Note: the PDK is modified. The flow below ran on ASAP7 with modified .lib files, in which the cells' delays, pin capacitances and power were randomly rescaled. The results are therefore not those of the original ASAP7. The other PDK files (.lef, .gds, wire RC) are unchanged.

<file path="src/rtl/game_control.sv">
// game_control: frame sequencer for the flappy-bird datapath.
//   Each frame: draw bird, top wall, bottom wall; hold FRAME_CYCLES; erase all
//   three; one-cycle UPDATE; one-cycle CHECK of the collision flag.
// Ports:
//   clk            system clock, all logic on posedge
//   reset          synchronous, active-low
//   go             key level; rising edge starts a game or requests a flap
//   finished_draw  rectangle drawer reports the current rectangle complete
//   collision      collision checker result, sampled in CHECK
//   cur_state      registered state code to the datapath
//   update_en      one-cycle pulse in UPDATE
//   flap           upward impulse, only valid with update_en
//   game_over      high in GAME_OVER
//   score          frames survived, saturating at 255
//   draw_err       sticky draw/erase timeout flag, cleared only by reset
module game_control #(
  parameter int unsigned FRAME_CYCLES = 833333,
  parameter int unsigned DRAW_TIMEOUT = 4095
) (
  input  logic       clk,
  input  logic       reset,
  input  logic       go,
  input  logic       finished_draw,
  input  logic       collision,
  output logic [3:0] cur_state,
  output logic       update_en,
  output logic       flap,
  output logic       game_over,
  output logic [7:0] score,
  output logic       draw_err
);

  localparam int unsigned MAX_CNT = (FRAME_CYCLES > DRAW_TIMEOUT) ? FRAME_CYCLES : DRAW_TIMEOUT;
  localparam int unsigned CNT_W   = $clog2(MAX_CNT + 1);

  typedef enum logic [3:0] {
    S_DRAW_BIRD      = 4'd0,
    S_DRAW_WALL_TOP  = 4'd1,
    S_DRAW_WALL_BOT  = 4'd2,
    S_ERASE_BIRD     = 4'd3,
    S_ERASE_WALL_TOP = 4'd4,
    S_ERASE_WALL_BOT = 4'd5,
    S_WAIT_FRAME     = 4'd6,
    S_UPDATE         = 4'd7,
    S_CHECK          = 4'd8,
    S_IDLE           = 4'd9,
    S_GAME_OVER      = 4'd10
  } state_t;

  state_t             state_q, state_d;
  logic [CNT_W-1:0]   cnt_q, cnt_d;
  logic               latch_q, latch_d;
  logic               go_prev_q, go_prev_d;
  logic [7:0]         score_q, score_d;
  logic               err_q, err_d;

  logic go_rise;
  logic is_draw;
  logic draw_done;
  logic draw_to;
  logic adv;

  always_comb begin
    go_rise   = go & ~go_prev_q;
    is_draw   = (state_q <= S_ERASE_WALL_BOT);
    // Entry cycle (cnt_q == 0) ignores a stale done from the previous rectangle.
    draw_done = (cnt_q != '0) & finished_draw;
    draw_to   = (cnt_q == CNT_W'(DRAW_TIMEOUT - 1));
    adv       = draw_done | draw_to;

    state_d   = state_q;
    latch_d   = latch_q;
    score_d   = score_q;
    err_d     = err_q;
    go_prev_d = go;

    case (state_q)
      S_DRAW_BIRD:      if (adv) state_d = S_DRAW_WALL_TOP;
      S_DRAW_WALL_TOP:  if (adv) state_d = S_DRAW_WALL_BOT;
      S_DRAW_WALL_BOT:  if (adv) state_d = S_WAIT_FRAME;
      S_ERASE_BIRD:     if (adv) state_d = S_ERASE_WALL_TOP;
      S_ERASE_WALL_TOP: if (adv) state_d = S_ERASE_WALL_BOT;
      S_ERASE_WALL_BOT: begin
        if (adv) begin
          state_d = S_UPDATE;
          // Score is bumped on entry so it is already visible during UPDATE.
          if (score_q != 8'hFF) score_d = score_q + 8'd1;
        end
      end
      S_WAIT_FRAME: if (cnt_q == CNT_W'(FRAME_CYCLES - 1)) state_d = S_ERASE_BIRD;
      S_UPDATE: begin
        state_d = S_CHECK;
        latch_d = 1'b0;
      end
      S_CHECK: state_d = collision ? S_GAME_OVER : S_DRAW_BIRD;
      S_IDLE: begin
        if (go_rise) begin
          state_d = S_DRAW_BIRD;
          score_d = '0;
          latch_d = 1'b0;
        end
      end
      S_GAME_OVER: if (go_rise) state_d = S_IDLE;
      default: state_d = S_IDLE;
    endcase

    // Presses during drawing, waiting or checking are remembered for the next UPDATE.
    if (go_rise && (is_draw || state_q == S_WAIT_FRAME || state_q == S_CHECK))
      latch_d = 1'b1;

    if (is_draw && draw_to && !draw_done) err_d = 1'b1;

    // Counter runs only in draw/erase and WAIT_FRAME; bounded by the exit compares.
    if (state_d != state_q || !(is_draw || state_q == S_WAIT_FRAME))
      cnt_d = '0;
    else
      cnt_d = cnt_q + 1'b1;
  end

  always_ff @(posedge clk) begin
    if (!reset) begin
      state_q   <= S_IDLE;
      cnt_q     <= '0;
      latch_q   <= 1'b0;
      go_prev_q <= 1'b0;
      score_q   <= '0;
      err_q     <= 1'b0;
    end else begin
      state_q   <= state_d;
      cnt_q     <= cnt_d;
      latch_q   <= latch_d;
      go_prev_q <= go_prev_d;
      score_q   <= score_d;
      err_q     <= err_d;
    end
  end

  always_comb begin
    cur_state = state_q;
    update_en = (state_q == S_UPDATE);
    flap      = (state_q == S_UPDATE) & (latch_q | go_rise);
    game_over = (state_q == S_GAME_OVER);
    score     = score_q;
    draw_err  = err_q;
  end

endmodule

</file>
<file path="config.mk">
export PLATFORM = asap7
export DESIGN_NAME = game_control
export DESIGN_NICKNAME = d
export VERILOG_FILES = /design/src/rtl/game_control.sv
export SDC_FILE = /design/constraint.sdc
export NUM_CORES = 1
export LEC_CHECK = 0
export BC_NLDM_LIB_FILES = /design/modified/asap7sc7p5t_AO_RVT_FF_nldm_211120.lib /design/modified/asap7sc7p5t_INVBUF_RVT_FF_nldm_220122.lib /design/modified/asap7sc7p5t_OA_RVT_FF_nldm_211120.lib /design/modified/asap7sc7p5t_SIMPLE_RVT_FF_nldm_211120.lib /design/modified/asap7sc7p5t_SEQ_RVT_FF_nldm_220123.lib
export BUFFER_PORTS_ARGS = -buffer_cell BUFx4_ASAP7_75t_R
export CAP_MARGIN = 40
export CORE_MARGIN = 1
export CORE_UTILIZATION = 40
export CORNER = BC
export CTS_CLUSTER_SIZE = 14
export DETAILED_ROUTE_END_ITERATION = 10
export GPL_TIMING_DRIVEN = 0
export MAX_ROUTING_LAYER = M5
export PLACE_DENSITY_LB_ADDON = 0.1
export SYNTH_ARGS = -nofsm -noshare
export SYNTH_HDL_FRONTEND = slang
export SYNTH_SLANG_ARGS = --single-unit
</file>
<file path="constraint.sdc">
# times in ps, capacitances in fF
create_clock -name clk -period 290 [get_ports clk]
set_input_delay 14.5 -clock clk [delete_from_list [all_inputs] [get_ports clk]]
set_output_delay 14.5 -clock clk [all_outputs]
set_load 3 [all_outputs]
</file>
<file path="asap7_excerpts/config.mk">
# Some lines of asap7/config.mk
# The design's config.mk overrides what is set with ?=.
export DONT_USE_CELLS          = *x1p*_ASAP7* *xp*_ASAP7*
export DONT_USE_CELLS          += SDF* ICG*
export IO_PLACER_H             ?= M4
export IO_PLACER_V             ?= M5
export PLACE_DENSITY ?= 0.60
export MIN_ROUTING_LAYER       ?= M2
export MIN_CLK_ROUTING_LAYER   ?= M4
export MAX_ROUTING_LAYER       ?= M7
</file>
<file path="asap7_excerpts/tech.lef">
# Some lines of asap7/lef/asap7_tech_1x_201209.lef
LAYER M2
  TYPE ROUTING ;
  DIRECTION HORIZONTAL ;
  WIDTH 0.018 ;
  PITCH 0.045 0.036 ;
END M2
LAYER M3
  TYPE ROUTING ;
  DIRECTION VERTICAL ;
  PITCH 0.036 ;
  WIDTH 0.018 ;
END M3
LAYER M4
  TYPE ROUTING ;
  DIRECTION HORIZONTAL ;
  PITCH 0.048 ;
  WIDTH 0.024 ;
END M4
LAYER M5
  TYPE ROUTING ;
  DIRECTION VERTICAL ;
  PITCH 0.048 ;
  WIDTH 0.024 ;
END M5
LAYER M6
  TYPE ROUTING ;
  DIRECTION HORIZONTAL ;
  PITCH 0.064 ;
  WIDTH 0.032 ;
END M6
LAYER M7
  TYPE ROUTING ;
  DIRECTION VERTICAL ;
  PITCH 0.064 ;
  WIDTH 0.032 ;
  TYPE ROUTING ;
  DIRECTION VERTICAL ;
END M7
# Some lines of asap7/lef/asap7sc7p5t_28_R_1x_220121a.lef
SITE asap7sc7p5t
  CLASS CORE ;
  SIZE 0.054 BY 0.270 ;
END asap7sc7p5t
</file>
<file path="asap7_excerpts/setRC.tcl">
# Some lines of asap7/setRC.tcl
# Resistance in kohm and capacitance in fF, per um of wire. Final timing uses extracted values instead.
set_layer_rc -layer M2 -resistance 4.62311E-02 -capacitance 1.84542E-01
set_layer_rc -layer M3 -resistance 3.63251E-02 -capacitance 1.53955E-01
set_layer_rc -layer M4 -resistance 2.03083E-02 -capacitance 1.89434E-01
set_layer_rc -layer M5 -resistance 1.93005E-02 -capacitance 1.71593E-01
set_layer_rc -layer M6 -resistance 1.18619E-02 -capacitance 1.76146E-01
set_layer_rc -layer M7 -resistance 1.25311E-02 -capacitance 1.47030E-01
set_wire_rc -signal -resistance 3.23151E-02 -capacitance 1.73323E-01
set_wire_rc -clock -resistance 5.13971E-02 -capacitance 1.44549E-01
</file>
<file path="asap7_excerpts/modified/cells.lib">
/* modified .lib (not the original values) */
/* An excerpt, not the whole library; the values are the modified ones that the flow read. Cells:
   for some kinds of gate, the type with the most instances after synthesis of the first run. It
   also covers part of the worst setup path after layout of the first run. Some of that path's arcs
   have their delay table, with only the index points near the path's slews and loads. Further
   tables are examples, with their first few index points only. All files have the units and
   conditions of the first. Other cells, attributes and tables are omitted. */
/* /design/modified/asap7sc7p5t_AO_RVT_FF_nldm_211120.lib (modified) */
library (asap7sc7p5t_AO_RVT_FF_nldm_211120) {
  delay_model : table_lookup;
  capacitive_load_unit (1,ff);
  leakage_power_unit : "1pW";
  time_unit : "1ps";
  voltage_unit : "1V";
  nom_voltage : 0.77;
  lu_table_template (delay_template_7x7_x1) {
    variable_1 : input_net_transition;
    variable_2 : total_output_net_capacitance;
  }
  cell (AO21x1_ASAP7_75t_R) {
    area : 0.08748;
    leakage_power () {
      value : 45.1083;
    }
    pin (Y) {
      direction : output;
      function : "(A1 * A2) + (B)";
      timing () {
        related_pin : "A1";
        timing_sense : positive_unate;
        timing_type : combinational;
        cell_rise (delay_template_7x7_x1) {
          index_1 ("5, 10, 20");
          index_2 ("0.72, 1.44");
          values ( \
            "12.4286, 14.7214", \
            "13.3135, 15.6101", \
            "14.7787, 17.1173" \
          );
        }
      }
    }
    pin (A1) {
      direction : input;
      capacitance : 0.589008;
    }
    pin (A2) {
      direction : input;
      capacitance : 0.602464;
    }
    pin (B) {
      direction : input;
      capacitance : 0.60274;
    }
  }
}
/* /design/modified/asap7sc7p5t_INVBUF_RVT_FF_nldm_220122.lib (modified) */
library (asap7sc7p5t_INVBUF_RVT_FF_nldm_211120) {
  lu_table_template (delay_template_7x7_x1) {
    variable_1 : input_net_transition;
    variable_2 : total_output_net_capacitance;
  }
  cell (BUFx2_ASAP7_75t_R) {
    area : 0.0729;
    leakage_power () {
      value : 38.2706;
    }
    pin (Y) {
      direction : output;
      function : "A";
      timing () {
        related_pin : "A";
        timing_sense : positive_unate;
        timing_type : combinational;
        cell_rise (delay_template_7x7_x1) {
          index_1 ("5, 10, 20");
          index_2 ("1.44, 2.88");
          values ( \
            "11.0364, 13.0254", \
            "12.3625, 14.3464", \
            "14.7126, 16.6842" \
          );
        }
      }
    }
    pin (A) {
      direction : input;
      capacitance : 0.617435;
    }
  }
  cell (INVx1_ASAP7_75t_R) {
    area : 0.04374;
    leakage_power () {
      value : 15.3296;
    }
    pin (Y) {
      direction : output;
      function : "!A";
      timing () {
        related_pin : "A";
        timing_sense : negative_unate;
        timing_type : combinational;
        cell_rise (delay_template_7x7_x1) {
          index_1 ("5, 10, 20");
          index_2 ("0.72, 1.44, 2.88");
          values ( \
            "5.50842, 7.60293, 11.7043", \
            "7.07598, 9.38648, 13.4694", \
            "9.29438, 12.3634, 17.1995" \
          );
        }
      }
    }
    pin (A) {
      direction : input;
      capacitance : 0.881994;
    }
  }
}
/* /design/modified/asap7sc7p5t_OA_RVT_FF_nldm_211120.lib (modified) */
library (asap7sc7p5t_OA_RVT_FF_nldm_211120) {
  lu_table_template (delay_template_7x7_x1) {
    variable_1 : input_net_transition;
    variable_2 : total_output_net_capacitance;
  }
  cell (OAI21x1_ASAP7_75t_R) {
    area : 0.11664;
    leakage_power () {
      value : 42.1243;
    }
    pin (Y) {
      direction : output;
      function : "(!A1 * !A2) + (!B)";
      timing () {
        related_pin : "A1";
        timing_sense : negative_unate;
        timing_type : combinational;
        cell_rise (delay_template_7x7_x1) {
          index_1 ("5, 10");
          index_2 ("0.72, 1.44");
          values ( \
            "8.38651, 10.494", \
            "10.0425, 12.1169" \
          );
        }
      }
    }
    pin (A1) {
      direction : input;
      capacitance : 1.30117;
    }
    pin (A2) {
      direction : input;
      capacitance : 1.13287;
    }
    pin (B) {
      direction : input;
      capacitance : 1.44783;
    }
  }
}
/* /design/modified/asap7sc7p5t_SIMPLE_RVT_FF_nldm_211120.lib (modified) */
library (asap7sc7p5t_SIMPLE_RVT_FF_nldm_250407) {
  lu_table_template (delay_template_7x7) {
    variable_1 : input_net_transition;
    variable_2 : total_output_net_capacitance;
  }
  power_lut_template (power_template_7x7) {
    variable_1 : input_transition_time;
    variable_2 : total_output_net_capacitance;
  }
  cell (AND3x1_ASAP7_75t_R) {
    area : 0.08748;
    pin (Y) {
      direction : output;
      function : "(A * B * C)";
      timing () {
        related_pin : "C";
        timing_sense : positive_unate;
        timing_type : combinational;
        cell_rise (delay_template_7x7) {
          index_1 ("5, 10, 20");
          index_2 ("0.72, 1.44");
          values ( \
            "18.5052, 21.3186", \
            "19.2283, 22.0366", \
            "20.5228, 23.3405" \
          );
        }
      }
    }
    pin (A) {
      direction : input;
      capacitance : 0.868918;
    }
    pin (B) {
      direction : input;
      capacitance : 0.814555;
    }
    pin (C) {
      direction : input;
      capacitance : 0.858405;
    }
  }
  cell (AND4x1_ASAP7_75t_R) {
    area : 0.10206;
    cell_leakage_power : 34.6839;
    leakage_power () {
      value : 34.6839;
    }
    pin (Y) {
      direction : output;
      function : "(A * B * C * D)";
      internal_power () {
        related_pin : "D";
        rise_power (power_template_7x7) {
          index_1 ("5, 10");
          index_2 ("0.72, 1.44, 2.88");
          values ( \
            "0.609256, 0.620798, 0.639839", \
            "0.593598, 0.604918, 0.623191" \
          );
        }
      }
    }
    pin (A) {
      direction : input;
      capacitance : 0.874595;
    }
    pin (B) {
      direction : input;
      capacitance : 0.816432;
    }
    pin (C) {
      direction : input;
      capacitance : 0.814108;
    }
    pin (D) {
      direction : input;
      capacitance : 0.837974;
    }
  }
  cell (NAND2x1_ASAP7_75t_R) {
    area : 0.08748;
    cell_leakage_power : 51.116;
    leakage_power () {
      value : 51.116;
    }
    pin (Y) {
      direction : output;
      function : "(!A) + (!B)";
      timing () {
        related_pin : "A";
        timing_sense : negative_unate;
        timing_type : combinational;
        cell_rise (delay_template_7x7) {
          index_1 ("5, 10, 20");
          index_2 ("0.72, 1.44");
          values ( \
            "6.5917, 8.29362", \
            "7.98488, 9.69697", \
            "10.4502, 12.4873" \
          );
        }
      }
      internal_power () {
        related_pin : "B";
        rise_power (power_template_7x7) {
          index_1 ("5, 10");
          index_2 ("0.72, 1.44");
          values ( \
            "0.300431, 0.328468", \
            "0.274011, 0.298336" \
          );
        }
      }
    }
    pin (A) {
      direction : input;
      capacitance : 1.57531;
    }
    pin (B) {
      direction : input;
      capacitance : 1.5776;
    }
  }
  cell (NOR3x1_ASAP7_75t_R) {
    area : 0.16038;
    cell_leakage_power : 42.1834;
    leakage_power () {
      value : 42.1834;
    }
    pin (Y) {
      direction : output;
      function : "(!A * !B * !C)";
      timing () {
        related_pin : "A";
        timing_sense : negative_unate;
        timing_type : combinational;
        cell_rise (delay_template_7x7) {
          index_1 ("5, 10");
          index_2 ("0.72, 1.44, 2.88");
          values ( \
            "5.37026, 7.02255, 10.199", \
            "6.46095, 8.13538, 11.3208" \
          );
        }
      }
    }
    pin (A) {
      direction : input;
      capacitance : 1.63616;
    }
    pin (B) {
      direction : input;
      capacitance : 1.592;
    }
    pin (C) {
      direction : input;
      capacitance : 1.54721;
    }
  }
  cell (OR2x2_ASAP7_75t_R) {
    area : 0.08748;
    pin (Y) {
      direction : output;
      function : "(A) + (B)";
      timing () {
        related_pin : "B";
        timing_sense : positive_unate;
        timing_type : combinational;
        cell_fall (delay_template_7x7) {
          index_1 ("20, 40");
          index_2 ("1.44, 2.88, 5.76");
          values ( \
            "23.8566, 26.6602, 31.3856", \
            "29.1592, 32.065, 36.877" \
          );
        }
      }
    }
    pin (A) {
      direction : input;
      capacitance : 0.585601;
    }
    pin (B) {
      direction : input;
      capacitance : 0.583483;
    }
  }
  cell (OR3x1_ASAP7_75t_R) {
    area : 0.08748;
    cell_leakage_power : 58.9734;
    leakage_power () {
      value : 58.9734;
    }
    pin (Y) {
      direction : output;
      function : "(A) + (B) + (C)";
    }
    pin (A) {
      direction : input;
      capacitance : 0.666769;
    }
    pin (B) {
      direction : input;
      capacitance : 0.625451;
    }
    pin (C) {
      direction : input;
      capacitance : 0.659193;
    }
  }
  cell (OR4x2_ASAP7_75t_R) {
    area : 0.11664;
    pin (Y) {
      direction : output;
      function : "(A) + (B) + (C) + (D)";
      timing () {
        related_pin : "D";
        timing_sense : positive_unate;
        timing_type : combinational;
        cell_fall (delay_template_7x7) {
          index_1 ("10, 20, 40");
          index_2 ("2.88, 5.76");
          values ( \
            "41.0426, 47.0688", \
            "42.7272, 48.7577", \
            "45.7553, 51.7916" \
          );
        }
      }
    }
    pin (A) {
      direction : input;
      capacitance : 0.670092;
    }
    pin (B) {
      direction : input;
      capacitance : 0.626249;
    }
    pin (C) {
      direction : input;
      capacitance : 0.623917;
    }
    pin (D) {
      direction : input;
      capacitance : 0.642309;
    }
  }
  cell (OR5x1_ASAP7_75t_R) {
    area : 0.11664;
    pin (Y) {
      direction : output;
      function : "(A) + (B) + (C) + (D) + (E)";
      timing () {
        related_pin : "E";
        timing_sense : positive_unate;
        timing_type : combinational;
        cell_fall (delay_template_7x7) {
          index_1 ("10, 20, 40");
          index_2 ("1.44, 2.88, 5.76");
          values ( \
            "40.8378, 46.7746, 56.5433", \
            "42.5132, 48.4418, 58.1959", \
            "45.2646, 51.1993, 60.9897" \
          );
        }
      }
    }
    pin (A) {
      direction : input;
      capacitance : 0.578687;
    }
    pin (B) {
      direction : input;
      capacitance : 0.532928;
    }
    pin (C) {
      direction : input;
      capacitance : 0.530883;
    }
    pin (D) {
      direction : input;
      capacitance : 0.531298;
    }
    pin (E) {
      direction : input;
      capacitance : 0.572882;
    }
  }
  cell (XOR2x2_ASAP7_75t_R) {
    area : 0.16038;
    cell_leakage_power : 85.1688;
    leakage_power () {
      value : 85.1688;
    }
    pin (Y) {
      direction : output;
      function : "(A * !B) + (!A * B)";
      timing () {
        related_pin : "B";
        timing_sense : non_unate;
        timing_type : combinational;
        cell_rise (delay_template_7x7) {
          index_1 ("5, 10, 20, 40");
          index_2 ("1.44, 2.88, 5.76");
          values ( \
            "16.6294, 18.4622, 21.5984", \
            "17.7745, 19.6125, 22.7408", \
            "19.8466, 21.683, 24.813", \
            "22.9468, 24.775, 27.9009" \
          );
        }
      }
    }
    pin (A) {
      direction : input;
      capacitance : 0.965951;
    }
    pin (B) {
      direction : input;
      capacitance : 1.04929;
    }
  }
}
/* /design/modified/asap7sc7p5t_SEQ_RVT_FF_nldm_220123.lib (modified) */
library (asap7sc7p5t_SEQ_RVT_FF_nldm_220123) {
  lu_table_template (delay_template_7x7) {
    variable_1 : input_net_transition;
    variable_2 : total_output_net_capacitance;
  }
  power_lut_template (passive_power_template_7x1) {
    variable_1 : input_transition_time;
  }
  cell (DFFHQNx1_ASAP7_75t_R) {
    area : 0.2916;
    leakage_power () {
      value : 94.9397;
    }
    pin (QN) {
      direction : output;
      function : "IQN";
    }
    pin (CLK) {
      direction : input;
      capacitance : 0.756914;
      internal_power () {
        when : "(!D * !QN)";
        fall_power (passive_power_template_7x1) {
          index_1 ("5, 10, 20");
          values ( \
            "0.854027, 0.847134, 0.840998" \
          );
        }
      }
    }
    pin (D) {
      direction : input;
      capacitance : 0.900957;
    }
    ff (IQN,IQNN) {
      clocked_on : "CLK";
      next_state : "!D";
    }
  }
  cell (DFFHQNx2_ASAP7_75t_R) {
    area : 0.30618;
    pin (QN) {
      direction : output;
      function : "IQN";
      timing () {
        related_pin : "CLK";
        timing_sense : non_unate;
        timing_type : rising_edge;
        cell_fall (delay_template_7x7) {
          index_1 ("10, 20, 40");
          index_2 ("2.88, 5.76");
          values ( \
            "51.9125, 59.3498", \
            "55.0287, 62.4652", \
            "59.5339, 66.9658" \
          );
        }
      }
    }
    pin (CLK) {
      direction : input;
      capacitance : 0.756841;
    }
    pin (D) {
      direction : input;
      capacitance : 0.901252;
    }
    ff (IQN,IQNN) {
      clocked_on : "CLK";
      next_state : "!D";
    }
  }
}
</file>
(results with the modified .lib)
Word level (Yosys, flattened, before mapping)
Cells that the tools add are included.
Widths: inputs -> output; s select.
{ "classes": {"n_bitwise": 7, "n_mux": 18, "reduce_logical": 15, "n_eq_ne": 18, "addsub": 2, "n_lt_le_gt_ge": 1} }
{ "op_table": {"columns": ["operator", "n"], "rows": [
  ["$pmux 4 s11", 1],
  ["$mux 4", 10],
  ["$mux 8", 3],
  ["$add 20x1->20 const B", 1],
  ["$eq 20x12->1 const B", 1],
  ["$eq 20x20->1 const B", 1],
  ["$reduce_bool 20->1", 1],
  ["$eq 4x3->1 const B", 4],
  ["$pmux 8 s2", 1],
  ["$eq 4x4->1 const B", 3],
  ["$add 8x1->8 const B", 1],
  ["$eq 4x2->1 const B", 2],
  ["$ne 8x8->1 const B", 1],
  ["$ne 2x2->1 const B", 3],
  ["$eq 4x1->1 const B", 1],
  ["$le 4x3->1 const B", 1],
  ["$logic_not 4->1", 1],
  ["$ne 4x4->1", 1],
  ["$reduce_and 4->1", 1],
  ["$and 1x1->1", 3],
  ["$logic_and 1x1->1", 3],
  ["$logic_or 1x1->1", 3],
  ["$ne 3x3->1 const B", 1],
  ["$reduce_bool 3->1", 1],
  ["other kinds (8)", 12]
]} }
{ "word_totals": {"inputBits": 5, "regBits": 35, "out_inout_bits": 16, "elab_cells": 67} }

Logic depth before layout (Yosys ltp)
Gate-level depths: netlist of the first run.
{ "depth": {"ltp_word": 8, "ltp_mapped": 9} }

Least setup slack after synthesis of the first run
OpenSTA, ideal clock, no wires.
{ "synth_path": {"kind": "register -> register", "start": "reg cnt_q[1]", "end": "reg cnt_q[19]", "stages_incl_launch_ff": 7, "synth_period_minus_slack_ps": 278.3, "arrival_time_ps": 261.1, "path_buffers": 0, "required_time_ps": 272.8, "slack_ps": 11.7, "cell_sequence": "DFFHQNx1 > OR4x1 > OR4x2 > OR5x1 > OR2x2 > XOR2x2 > AND3x1"} }
{ "synth_via": {"elab_chain_cells": 8} }
{ "synth_lines": {"columns": ["item", "line", "text"], "rows": [
  ["start: declaration", "51", "logic [CNT_W-1:0] cnt_q, cnt_d;"],
  ["start signal: assignment", "130", "cnt_q <= cnt_d;"],
  ["$reduce_bool 20->1", "67", "draw_done = (cnt_q != '0) & finished_draw;"],
  ["$and 1x1->1", "67", null],
  ["$or 1x1->1", "69", "adv = draw_done | draw_to;"],
  ["$mux 4 (tied with other cells)", "84", "if (adv) begin"],
  ["$pmux 4 s11", "77", "case (state_q)"],
  ["$ne 4x4->1", "114", "if (state_d != state_q || !(is_draw || state_q == S_WAIT_FRAME))"],
  ["$logic_or 1x1->1", "114", null],
  ["$reduce_or 2->1 (no source line)", null, null]
]} }
Parallel ways exist; a longest one is shown, timed or not.
A chain may end at the register's enable or synchronous reset.

Worst setup path after layout of the first run
{ "layout_path": {"start": "reg cnt_q[10]", "end": "reg cnt_q[19]"} }
The elaborated chain is that of the path after synthesis.

Use of the excerpt's cells after synthesis of the first run
{ "synth_cell_usage": {"columns": ["cell_type", "n", "total_area_um2"], "rows": [
  ["DFFHQNx1", 35, 10.206],
  ["AND4x1", 21, 2.143],
  ["INVx1", 21, 0.919],
  ["NAND2x1", 18, 1.575],
  ["AND3x1", 15, 1.312],
  ["OR3x1", 13, 1.137],
  ["BUFx2", 11, 0.802],
  ["OAI21x1", 10, 1.166],
  ["AO21x1", 10, 0.875],
  ["OR2x2", 8, 0.700],
  ["OR5x1", 7, 0.816],
  ["XOR2x2", 6, 0.962],
  ["NOR3x1", 1, 0.160],
  ["OR4x2", 1, 0.117],
  ["types not in the excerpt (18)", 50, 6.036],
  ["total", 227, 28.927]
]} }

Worst setup path after layout of the first run, arc by arc
Loads are pin plus wire capacitance. Wire resistance can move a delay away from a plain table lookup.
{ "layout_launch": {"kind": "register -> register", "launch_clk_at_ps": 36.2} }
{ "layout_arcs": {"columns": ["cell_type", "arc", "edges", "input_wire_delay_ps", "input_transition_ps", "fanout", "output_load_fF", "cell_delay_ps"], "rows": [
  ["DFFHQNx2", "CLK->QN", "rise->fall", 0.0, 29.6, 4, 3.02, 57.5],
  ["OR5x1", "E->Y", "fall->fall", 0.1, 24.3, 4, 3.35, 50.4],
  ["OR4x2", "D->Y", "fall->fall", 0.5, 29.8, 5, 5.07, 48.4],
  ["OR5x1", "E->Y", "fall->fall", 0.5, 26.3, 3, 3.48, 51.2],
  ["OR2x2", "B->Y", "fall->fall", 0.3, 30.9, 2, 2.17, 28.1],
  ["XOR2x2", "B->Y", "fall->rise", 0.2, 12.1, 1, 0.91, 17.5],
  ["AND3x1", "C->Y", "rise->rise", 0.1, 5.3, 1, 1.07, 19.9]
]} }
{ "layout_capture": {"arrival_time_ps": 311.0, "required_time_ps": 317.2, "slack_ps": 6.2} }

(results with the modified .lib)
==> metrics, run 1 <==
HP Start=go; fin. max-slew vios=0; Hold Path Class=in2reg; fraction of layout cells with a size suffix above 1=38.49%; row count=31; M3 WL=about 280 um; Hold Path Stages=3; grt M3 use=between 10% and 20%; H-tree depth=2; Synth warnings=1; synth top area cells=DFFHQNx1 35%, AND4x1 7.4%, NAND2x1 5.4%, AND3x1 4.5%, OAI21x1 4.0%; wire per inst=1.725 um; Design Area, Final=34.55 um^2; sequential cell area fraction in the yosys report=35.28%; drt initial violations=34; Die X=10.50 um; crit path max fanout=5; M4 wire len=between 20 and 30 um; RSZ-0062 raised after global routing=false; Mapped Area=28.93 um^2; Global Route M4 Usage=under 10%; Clock Sinks=35; cell taking the most area after synthesis=DFFHQNx1; syn_area_per_cell=roughly 0.13 um^2; DRC=0; measured slew at the worst slew-check pin=about 56 ps; TritonCTS clock tree=built; pin count of the biggest net entering global routing=12; wire length of the first global-routing pass=between 900 and 1000 um; gr busiest metal=M2; Initial Util=41.03%; syn_nets=around 230; most frequent cell after synthesis=DFFHQNx1; Top Ports=21; Clock Pin Slew Worst Setup and Hold Paths=30 ps; worst rel slew slack=82.38%; Skew-Pair Late Insertion Delay=37 ps; GR Overflow Total=0; outcome=finished clean; P_leak=13.48 nW; maximum VDD drop=3.004 mV; Post-Route Setup TNS=0 ps; crit path time final=283.8 ps; Critical Path, Cell by Cell=OR5x1 > OR4x2 > OR5x1 > OR2x2 > XOR2x2 > AND3x1; slowest cell on the critical path=DFFHQNx2; CP Launch Type=flip-flop; top-area cell type share of the netlist area=35.28%; power per cell area=14,720 mW/mm^2; final non-filler cell total=327; vias in the first global route=1,999; post-synthesis simple-gate area fraction=between 30% and 40%; r2r setup slk=6 ps; Compound-Gate Fraction of Synth Area=19.35%; CP Class=reg2reg; DP HPWL=between 400 and 500 um; Die Ht=between 10 and 15 um; synthesis-to-finish area growth=19.45%; Inst Count DP=309; endpoints failing setup=0; Hold Path End=go_prev_q$_SDFF_PN0_; Post-synth ARST share=0%; routability cong.=between 0.5 and 0.6; Die ar.=110.3 um^2; Final #Nets=269; FF+latch count, synth=35; Most Frequent Cell on Critical Path=OR5x1; antenna-violating nets left=0; final period utilization=97.86%; GRT Util Overall=8.240%; WL final=564 um; RR Startpoint=cnt_q[10]$_SDFF_PP0_; Hold Violations, Final=0; largest family of logic cells by synthesized area=simple AND/OR/NAND/NOR gates; Max Fclk=around 3500 MHz; ant diodes=0; Worst Path Required=317 ps; top cells by count, synth=35 x DFFHQNx1, 21 x AND4x1, 21 x INVx1; Adder-Cell Fraction of Synth Area=0%; delay-heaviest family, CP=simple AND/OR/NAND/NOR gates; Setup crit end kind=flip-flop; total number of vias=about 2,200; FF-to-FF End=cnt_q[19]$_SDFF_PP0_; worst hold slack=3.370 ps; r2r worst-path depth=6; post-synthesis cell count=227; M2 WL=245 um; area of the core=70.51 um^2; WP buf/inv=0; Max Cap Viol=0; total CTS buffers=5; Util after Layout=49.01%; Placed Area=32.78 um^2; clk_skew=slightly below 5 ps; Global Route M2 Usage=14.55%; CP max stage delay=57 ps; vias per cell=6.826; Clock Path Buffers=2; Top FF cell, synth=DFFHQNx1; Synth cell types=32; XOR/XNOR share of the synthesized area=about 3.3%; clock root cell=BUFx2; I/O Buffers=20; crit path DAT=~310 ps; router iterations before antenna repair=2
final cells by class:
class                   count  area (um^2)
fillers                   386        35.95
clock buffers               7       0.7144
repair buffers             30        2.901
inverters                  21       0.9185
multi-input cells         156        16.42
well taps                  62        1.808
plain buffers              15        1.385
clock inverters             1       0.1021
flip-flops and latches     35        10.31
worst reg2reg max path, delay by kind of cell (launching register included):
| kind | cells | stage delay [ps] |
|---|---|---|
| AND/OR/NAND/NOR | 5 | 199 |
| flip-flops | 1 | 57 |
| XOR/XNOR | 1 | 18 |
registers in the layout, summed over array words and instances, names as in the netlist:
signal / cells
cnt_q: 20
score: 8
cur_state: 4
draw_err: 1
go_prev_q: 1
latch_q: 1
layer usage:
metal	share of wire, %	vias up
M7	0	-
M6	0	0
M5	2.3	0
M4	4.8	16
M3	49	82
M2	43	1231
M1	-	903
timing repair:
action                                  in CTS  in global routing
pin swaps                                    0                  2
hold endpoints to repair                     1                  0
setup buffers                                2                  7
cloned                                       0                  0
gates resized for setup                      3                  4
hold buffers                                 1                  0
endpoints found under the setup margin       1                  1
power by group:
part           internal [W]  leakage (nW)  switching (W)
logic             0.0000615          9.40      0.0000557
clock network     0.0000772         0.278      0.0000879
registers          0.000220          3.80     0.00000606
total              0.000359          13.5       0.000150
cells in the final DEF (no fill, tap or decap), types with 2 or more instances in the layout:
cell type / count
DFFHQNx1: 28
INVx1: 21
AND4x1: 21
BUFx4: 20
NAND2x1: 18
BUFx2: 17
AND3x1: 15
OR3x1: 13
AO21x1: 10
OAI21x1: 10
BUFx3: 9
AND2x2: 8
OR2x2: 8
OA211x2: 8
OR4x1: 7
OR5x1: 7
DFFHQNx2: 7
XOR2x2: 6
OA21x2: 5
BUFx6f: 4
AOI21x1: 3
AO211x2: 2
AO32x1: 2
AO221x1: 2
worst max-delay path by stage:
stage,start,endpoint,slack [ps],cells after the start
6_report,cnt_q[10]$_SDFF_PP0_,cnt_q[19]$_SDFF_PP0_,6,6
5_1_grt,cnt_q[8]$_SDFF_PP0_,cnt_q[19]$_SDFF_PP0_,0.2,6
4_1_cts,cnt_q[2]$_SDFF_PP0_,cnt_q[19]$_SDFF_PP0_,1,6
3_5_place_dp,cnt_q[9]$_SDFF_PP0_,cnt_q[19]$_SDFF_PP0_,0.3,6
3_3_place_gp,cnt_q[2]$_SDFF_PP0_,cnt_q[19]$_SDFF_PP0_,-0.4,6
2_1_floorplan,cnt_q[1]$_SDFF_PP0_,cnt_q[19]$_SDFF_PP0_,12,6
kinds of logic (layout without fill, tap and decap cells):
| group | Yosys count | count (layout) |
|---|---|---|
| AOI/OAI and AO/OA | 47 | 47 |
| buffers and inverters | 36 | 74 |
| and+or+nand+nor | 103 | 103 |
| DFF | 35 | 35 |
| xor gates and xnor gates | 6 | 6 |
per-stage QoR:
| step | worst slack, ps | power, W |
|---|---|---|
| 2_1_floorplan | 11.74 | 0.0003322 |
| 3_3_place_gp | -0.3769 | 0.0003506 |
| 3_5_place_dp | 0.2692 | 0.0003505 |
| 4_1_cts | 1.212 | 0.0005090 |
| 5_1_grt | 0.1605 | 0.0005202 |
| 6_report | 6.219 | 0.0005088 |
(Power assumes the default switching activity.)
==> run 2: changes to the inputs <==
--- a/config.mk
+++ b/config.mk
@@ -11,6 +11,7 @@
 export CORE_MARGIN = 1
 export CORE_UTILIZATION = 40
 export CORNER = BC
+export CTS_BUF_LIST = BUFx8_ASAP7_75t_R
 export CTS_CLUSTER_SIZE = 14
 export DETAILED_ROUTE_END_ITERATION = 10
 export GPL_TIMING_DRIVEN = 0
(results with the modified .lib)
==> metrics, run 2 (synthesis results as in run 1) <==
outcome=finished clean; Clock Path Buffers=2; drt initial violations=45; RR Startpoint=cnt_q[10]$_SDFF_PP0_; Max Cap Viol=0; power per cell area=around 16,000 mW/mm^2; Skew-Pair Late Insertion Delay=33 ps; synthesis-to-finish area growth=20.21%; crit path DAT=304 ps; Die X=10.50 um; routability cong.=slightly below 0.6; DP HPWL=405.6 um; wire per inst=1.694 um; M3 WL=276 um; fillers=385; pin count of the biggest net entering global routing=12; WL final=554 um; Clock Sinks=35; M4 wire len=30 um; CP Launch Type=flip-flop; endpoints failing setup=0; Util after Layout=between 40% and 50%; most common cell after layout, fill and taps aside=DFFHQNx1; flip-flop count of the largest register after layout=20; Post-Route Setup TNS=0 ps; router iterations before antenna repair=4; Initial Util=41.03%; RSZ-0062 raised after global routing=false; DRC=0; worst rel slew slack=between 80% and 90%; total CTS buffers=5; crit path max fanout=5; maximum VDD drop=3.510 mV; HP Start=go; crit path time final=280.3 ps; Die ar.=~110 um^2; CP Class=reg2reg; Hold Path Stages=3; Top Ports=21; Die Ht=10.50 um; antenna-violating nets left=0; Setup crit end kind=flip-flop; TritonCTS clock tree=built; M2 WL=between 200 and 250 um; largest reg by FF count=cnt_q; vias per cell=6.587; I/O Buffers=20; Hold Path Class=in2reg; r2r setup slk=10 ps; Hold Path End=go_prev_q$_SDFF_PN0_; GR Overflow Total=0; GRT Util Overall=8.207%; Final #Nets=269; Worst Path Required=313 ps; Hold Violations, Final=0; measured slew at the worst slew-check pin=approximately 57 ps; H-tree depth=2; fraction of layout cells with a size suffix above 1=~37%; Max Fclk=3568 MHz; vias in the first global route=2,000; Clock Pin Slew Worst Setup and Hold Paths=approximately 13 ps; worst hold slack=9.845 ps; r2r worst-path depth=6; wire length of the first global-routing pass=912 um; commonest non-fill, non-tap cells in the layout=31 x DFFHQNx1, 22 x INVx1, 21 x AND4x1; total number of vias=around 2,200; clk_skew=2.701 ps; FF-to-FF End=cnt_q[19]$_SDFF_PP0_; P_leak=roughly 14 nW; area of the core=70.51 um^2; row count=31; final period utilization=96.65%; Multi-input gate area=16.42 um^2; clock root cell=BUFx8; fin. max-slew vios=0; ant diodes=0; Storage cell area=10.26 um^2
==> run 2: cell count changes in the layout (fill, tap and decap cells not counted), sizes merged <==
cell,previous run,this run
BUF,52,50
INV,22,24
==> run 2: worst max path at each step <==
stage                                end  cells after the start            startpoint
floorplan           cnt_q[19]$_SDFF_PP0_                      6   cnt_q[1]$_SDFF_PP0_
global placement    cnt_q[19]$_SDFF_PP0_                      6   cnt_q[2]$_SDFF_PP0_
detailed placement  cnt_q[19]$_SDFF_PP0_                      6   cnt_q[9]$_SDFF_PP0_
CTS                 cnt_q[19]$_SDFF_PP0_                      6   cnt_q[5]$_SDFF_PP0_
global route        cnt_q[19]$_SDFF_PP0_                      6   cnt_q[5]$_SDFF_PP0_
finish              cnt_q[19]$_SDFF_PP0_                      6  cnt_q[10]$_SDFF_PP0_
==> run 2: per-layer routing <==
metal | GRT usage, % | share of wire, % | vias to the layer above
M7 | - | 0 | -
M6 | - | 0 | 0
M5 | 1.759 | 2.3 | 0
M4 | 1.800 | 5.4 | 16
M3 | 12.65 | 50 | 77
M2 | 14.35 | 42 | 1158
M1 | - | - | 903
==> run 2: critical path, cell delays in order, from the launching register on <==
cell and delay (ps):
DFFHQNx1 56, OR5x1 49, OR4x2 48, OR5x1 51
OR2x2 28, XOR2x2 17, AND3x1 20
==> run 2: final cells by class <==
type | instances | share of cell area (%)
Multi-Input combinational cell | 156 | 47.21
Sequential cell | 35 | 29.52
Timing Repair Buffer | 30 | 8.344
Tap cell | 62 | 5.199
Buffer | 15 | 3.983
Inverter | 21 | 2.642
Clock buffer | 5 | 2.516
Clock inverter | 3 | 0.5870
==> run 2: report_power, final <==
group,switching [W],total [W],internal (W)
logic,0.0000553,0.000117,0.0000615
clock network,0.0000908,0.000198,0.000107
registers,0.00000610,0.000228,0.000222
==> run 2: stage by stage <==
stage               setup WS [ps]  total power (W)  cells  cell area (um^2)
floorplan                   11.74        0.0003322    227             28.93
global placement          -0.3769        0.0003506    309             32.78
detailed placement         0.2692        0.0003505    309             32.78
CTS                         2.134        0.0005446    318             33.93
global route                2.694        0.0005553    327             34.77
finish                      9.719        0.0005424    327             34.77
==> run 2: what timing repair did <==
item | in CTS | in global routing
endpoints found under the hold margin | 1 | 0
gates resized for setup | 0 | 4
endpoints found under the setup margin | 0 | 1
hold buffers | 1 | 0
setup buffers | 0 | 9
==> run 3: changes to the inputs <==
--- a/config.mk
+++ b/config.mk
@@ -11,12 +11,13 @@
 export CORE_MARGIN = 1
 export CORE_UTILIZATION = 40
 export CORNER = BC
-export CTS_BUF_LIST = BUFx8_ASAP7_75t_R
+export CTS_CLUSTER_DIAMETER = 20
 export CTS_CLUSTER_SIZE = 14
 export DETAILED_ROUTE_END_ITERATION = 10
 export GPL_TIMING_DRIVEN = 0
 export MAX_ROUTING_LAYER = M5
 export PLACE_DENSITY_LB_ADDON = 0.1
+export RECOVER_POWER = 100
 export SYNTH_ARGS = -nofsm -noshare
 export SYNTH_HDL_FRONTEND = slang
 export SYNTH_SLANG_ARGS = --single-unit
(results with the modified .lib)
==> metrics, run 3 (synthesis results as in run 1) <==
outcome=finished clean; row count=31; Post-Route Setup TNS=0 ps; P_leak=13.34 nW; Clock Path Buffers=2; clock root cell=BUFx2; DRC=0; r2r worst-path depth=9; H-tree depth=2; FF-to-FF End=score[0]$_SDFFE_PN0P_; fin. max-slew vios=0; total CTS buffers=5; clk_skew=4.854 ps; r2r setup slk=5 ps; Max Fclk=3513 MHz; CP max stage delay=53 ps; final non-filler cell total=about 330; most common cell after layout, fill and taps aside=DFFHQNx1; worst rel slew slack=82.40%; Die ar.=around 110 um^2; wire per inst=1.728 um; largest reg by FF count=cnt_q; routability cong.=0.5767; Skew-Pair Late Insertion Delay=37 ps; CP Class=reg2reg; area of the core=about 71 um^2; Hold Path End=go_prev_q$_SDFF_PN0_; fraction of layout cells with a size suffix above 1=38.11%; vias per cell=6.826; RSZ-0062 raised after global routing=false; Inst Count DP=309; synthesis-to-finish area growth=19.10%; WP buf/inv=3; Top Ports=21; RR Startpoint=cnt_q[9]$_SDFF_PP0_; CP Launch Type=flip-flop; crit path max fanout=10; slowest cell on the critical path=DFFHQNx2; flip-flop count of the largest register after layout=20; maximum VDD drop=3.004 mV; crit path time final=284.6 ps; drt initial violations=34; commonest non-fill, non-tap cells in the layout=28 x DFFHQNx1, 21 x INVx1, 21 x AND4x1; Hold Path Stages=3; I/O Buffers=20; final worst slack=around 5.4 ps; WL final=roughly 570 um; measured slew at the worst slew-check pin=56.32 ps; total number of vias=2,232; GRT Util Overall=8.240%; pin count of the biggest net entering global routing=12; Max Cap Viol=0; Die X=10.50 um; endpoints failing setup=0; Setup crit end kind=flip-flop; ant diodes=0; TritonCTS clock tree=built; crit path DAT=321 ps; final period utilization=98.15%; Initial Util=roughly 40%; fillers=approximately 390; Die Ht=~11 um; vias in the first global route=1,999; HP Start=go; power per cell area=14,770 mW/mm^2; DP HPWL=405.6 um; Hold Violations, Final=0; Clock Pin Slew Worst Setup and Hold Paths=30 ps; Final #Nets=269; wire length of the first global-routing pass=around 920 um; Worst Path Required=326 ps; Critical Path, Cell by Cell=BUFx2 > OR4x1 > OR5x1 > OR3x1 > BUFx2 > AO21x1 > BUFx6f > AO22x1 > OA211x2; GR Overflow Total=0; router iterations before antenna repair=2; Place WS=0.2692 ps; total power=0.0005087 W; Clock Sinks=35; Hold Path Class=in2reg; antenna-violating nets left=0; Most Frequent Cell on Critical Path=BUFx2; delay-heaviest family, CP=simple AND/OR/NAND/NOR gates
## run 3: where the power goes
part | leakage [nW] | internal [W] | switching, W
logic | 9.26 | 0.0000615 | 0.0000557
clock network | 0.278 | 0.0000772 | 0.0000879
registers | 3.80 | 0.000220 | 0.00000604
## run 3: metal layers
metal  routed length (um)  GRT usage, %  up-vias
M2                    246         14.55     1233
M7                      0             -        -
M5                     13         1.759        0
M3                    278         12.68       80
M6                      0             -        0
M1                      -             -      903
M4                     27         1.690       16
## run 3: cell type report
cell class	count	area, um^2	share of cell area (%)
multi-input combinational	156	16.40	47.61
sequential	35	10.31	29.92
timing repair buffer	30	2.887	8.379
tap	62	1.808	5.248
buffer	15	1.312	3.809
inverter	21	0.9185	2.666
clock buffer	7	0.7144	2.074
clock inverter	1	0.1021	0.2962
## run 3: tightest hold or removal path, cell delays in order
cell and delay [ps]:
BUFx2 9, BUFx4 15, AND2x2 16
## run 3: what timing repair did
item / in CTS / in global routing
endpoints found under the hold margin: 1 / 0
gates resized for setup: 3 / 4
hold buffers: 1 / 0
endpoints found under the setup margin: 1 / 1
gates cloned: 0 / 0
pin swaps: 0 / 2
setup buffers: 2 / 7
## run 3: worst max-delay path by stage
stage | from | to | slack, ps | cells past startpoint
after global placement | cnt_q[2]$_SDFF_PP0_ | cnt_q[19]$_SDFF_PP0_ | -0.4 | 6
after global routing | cnt_q[8]$_SDFF_PP0_ | cnt_q[19]$_SDFF_PP0_ | 0.2 | 6
after detailed placement | cnt_q[9]$_SDFF_PP0_ | cnt_q[19]$_SDFF_PP0_ | 0.3 | 6
final | cnt_q[9]$_SDFF_PP0_ | score[0]$_SDFFE_PN0P_ | 5 | 9
after CTS | cnt_q[2]$_SDFF_PP0_ | cnt_q[19]$_SDFF_PP0_ | 1 | 6
after floorplan | cnt_q[1]$_SDFF_PP0_ | cnt_q[19]$_SDFF_PP0_ | 12 | 6
## run 3: per-stage QoR
stage | hold slack (ps) | area, um^2 | utilization, %
2_1_floorplan | 17.70 | 28.93 | -
3_3_place_gp | 34.78 | 32.78 | 46.48
3_5_place_dp | 35.01 | 32.78 | 46.48
4_1_cts | 2.941 | 33.88 | 48.06
5_1_grt | 2.246 | 34.45 | 48.86
6_report | 3.370 | 34.45 | 48.86
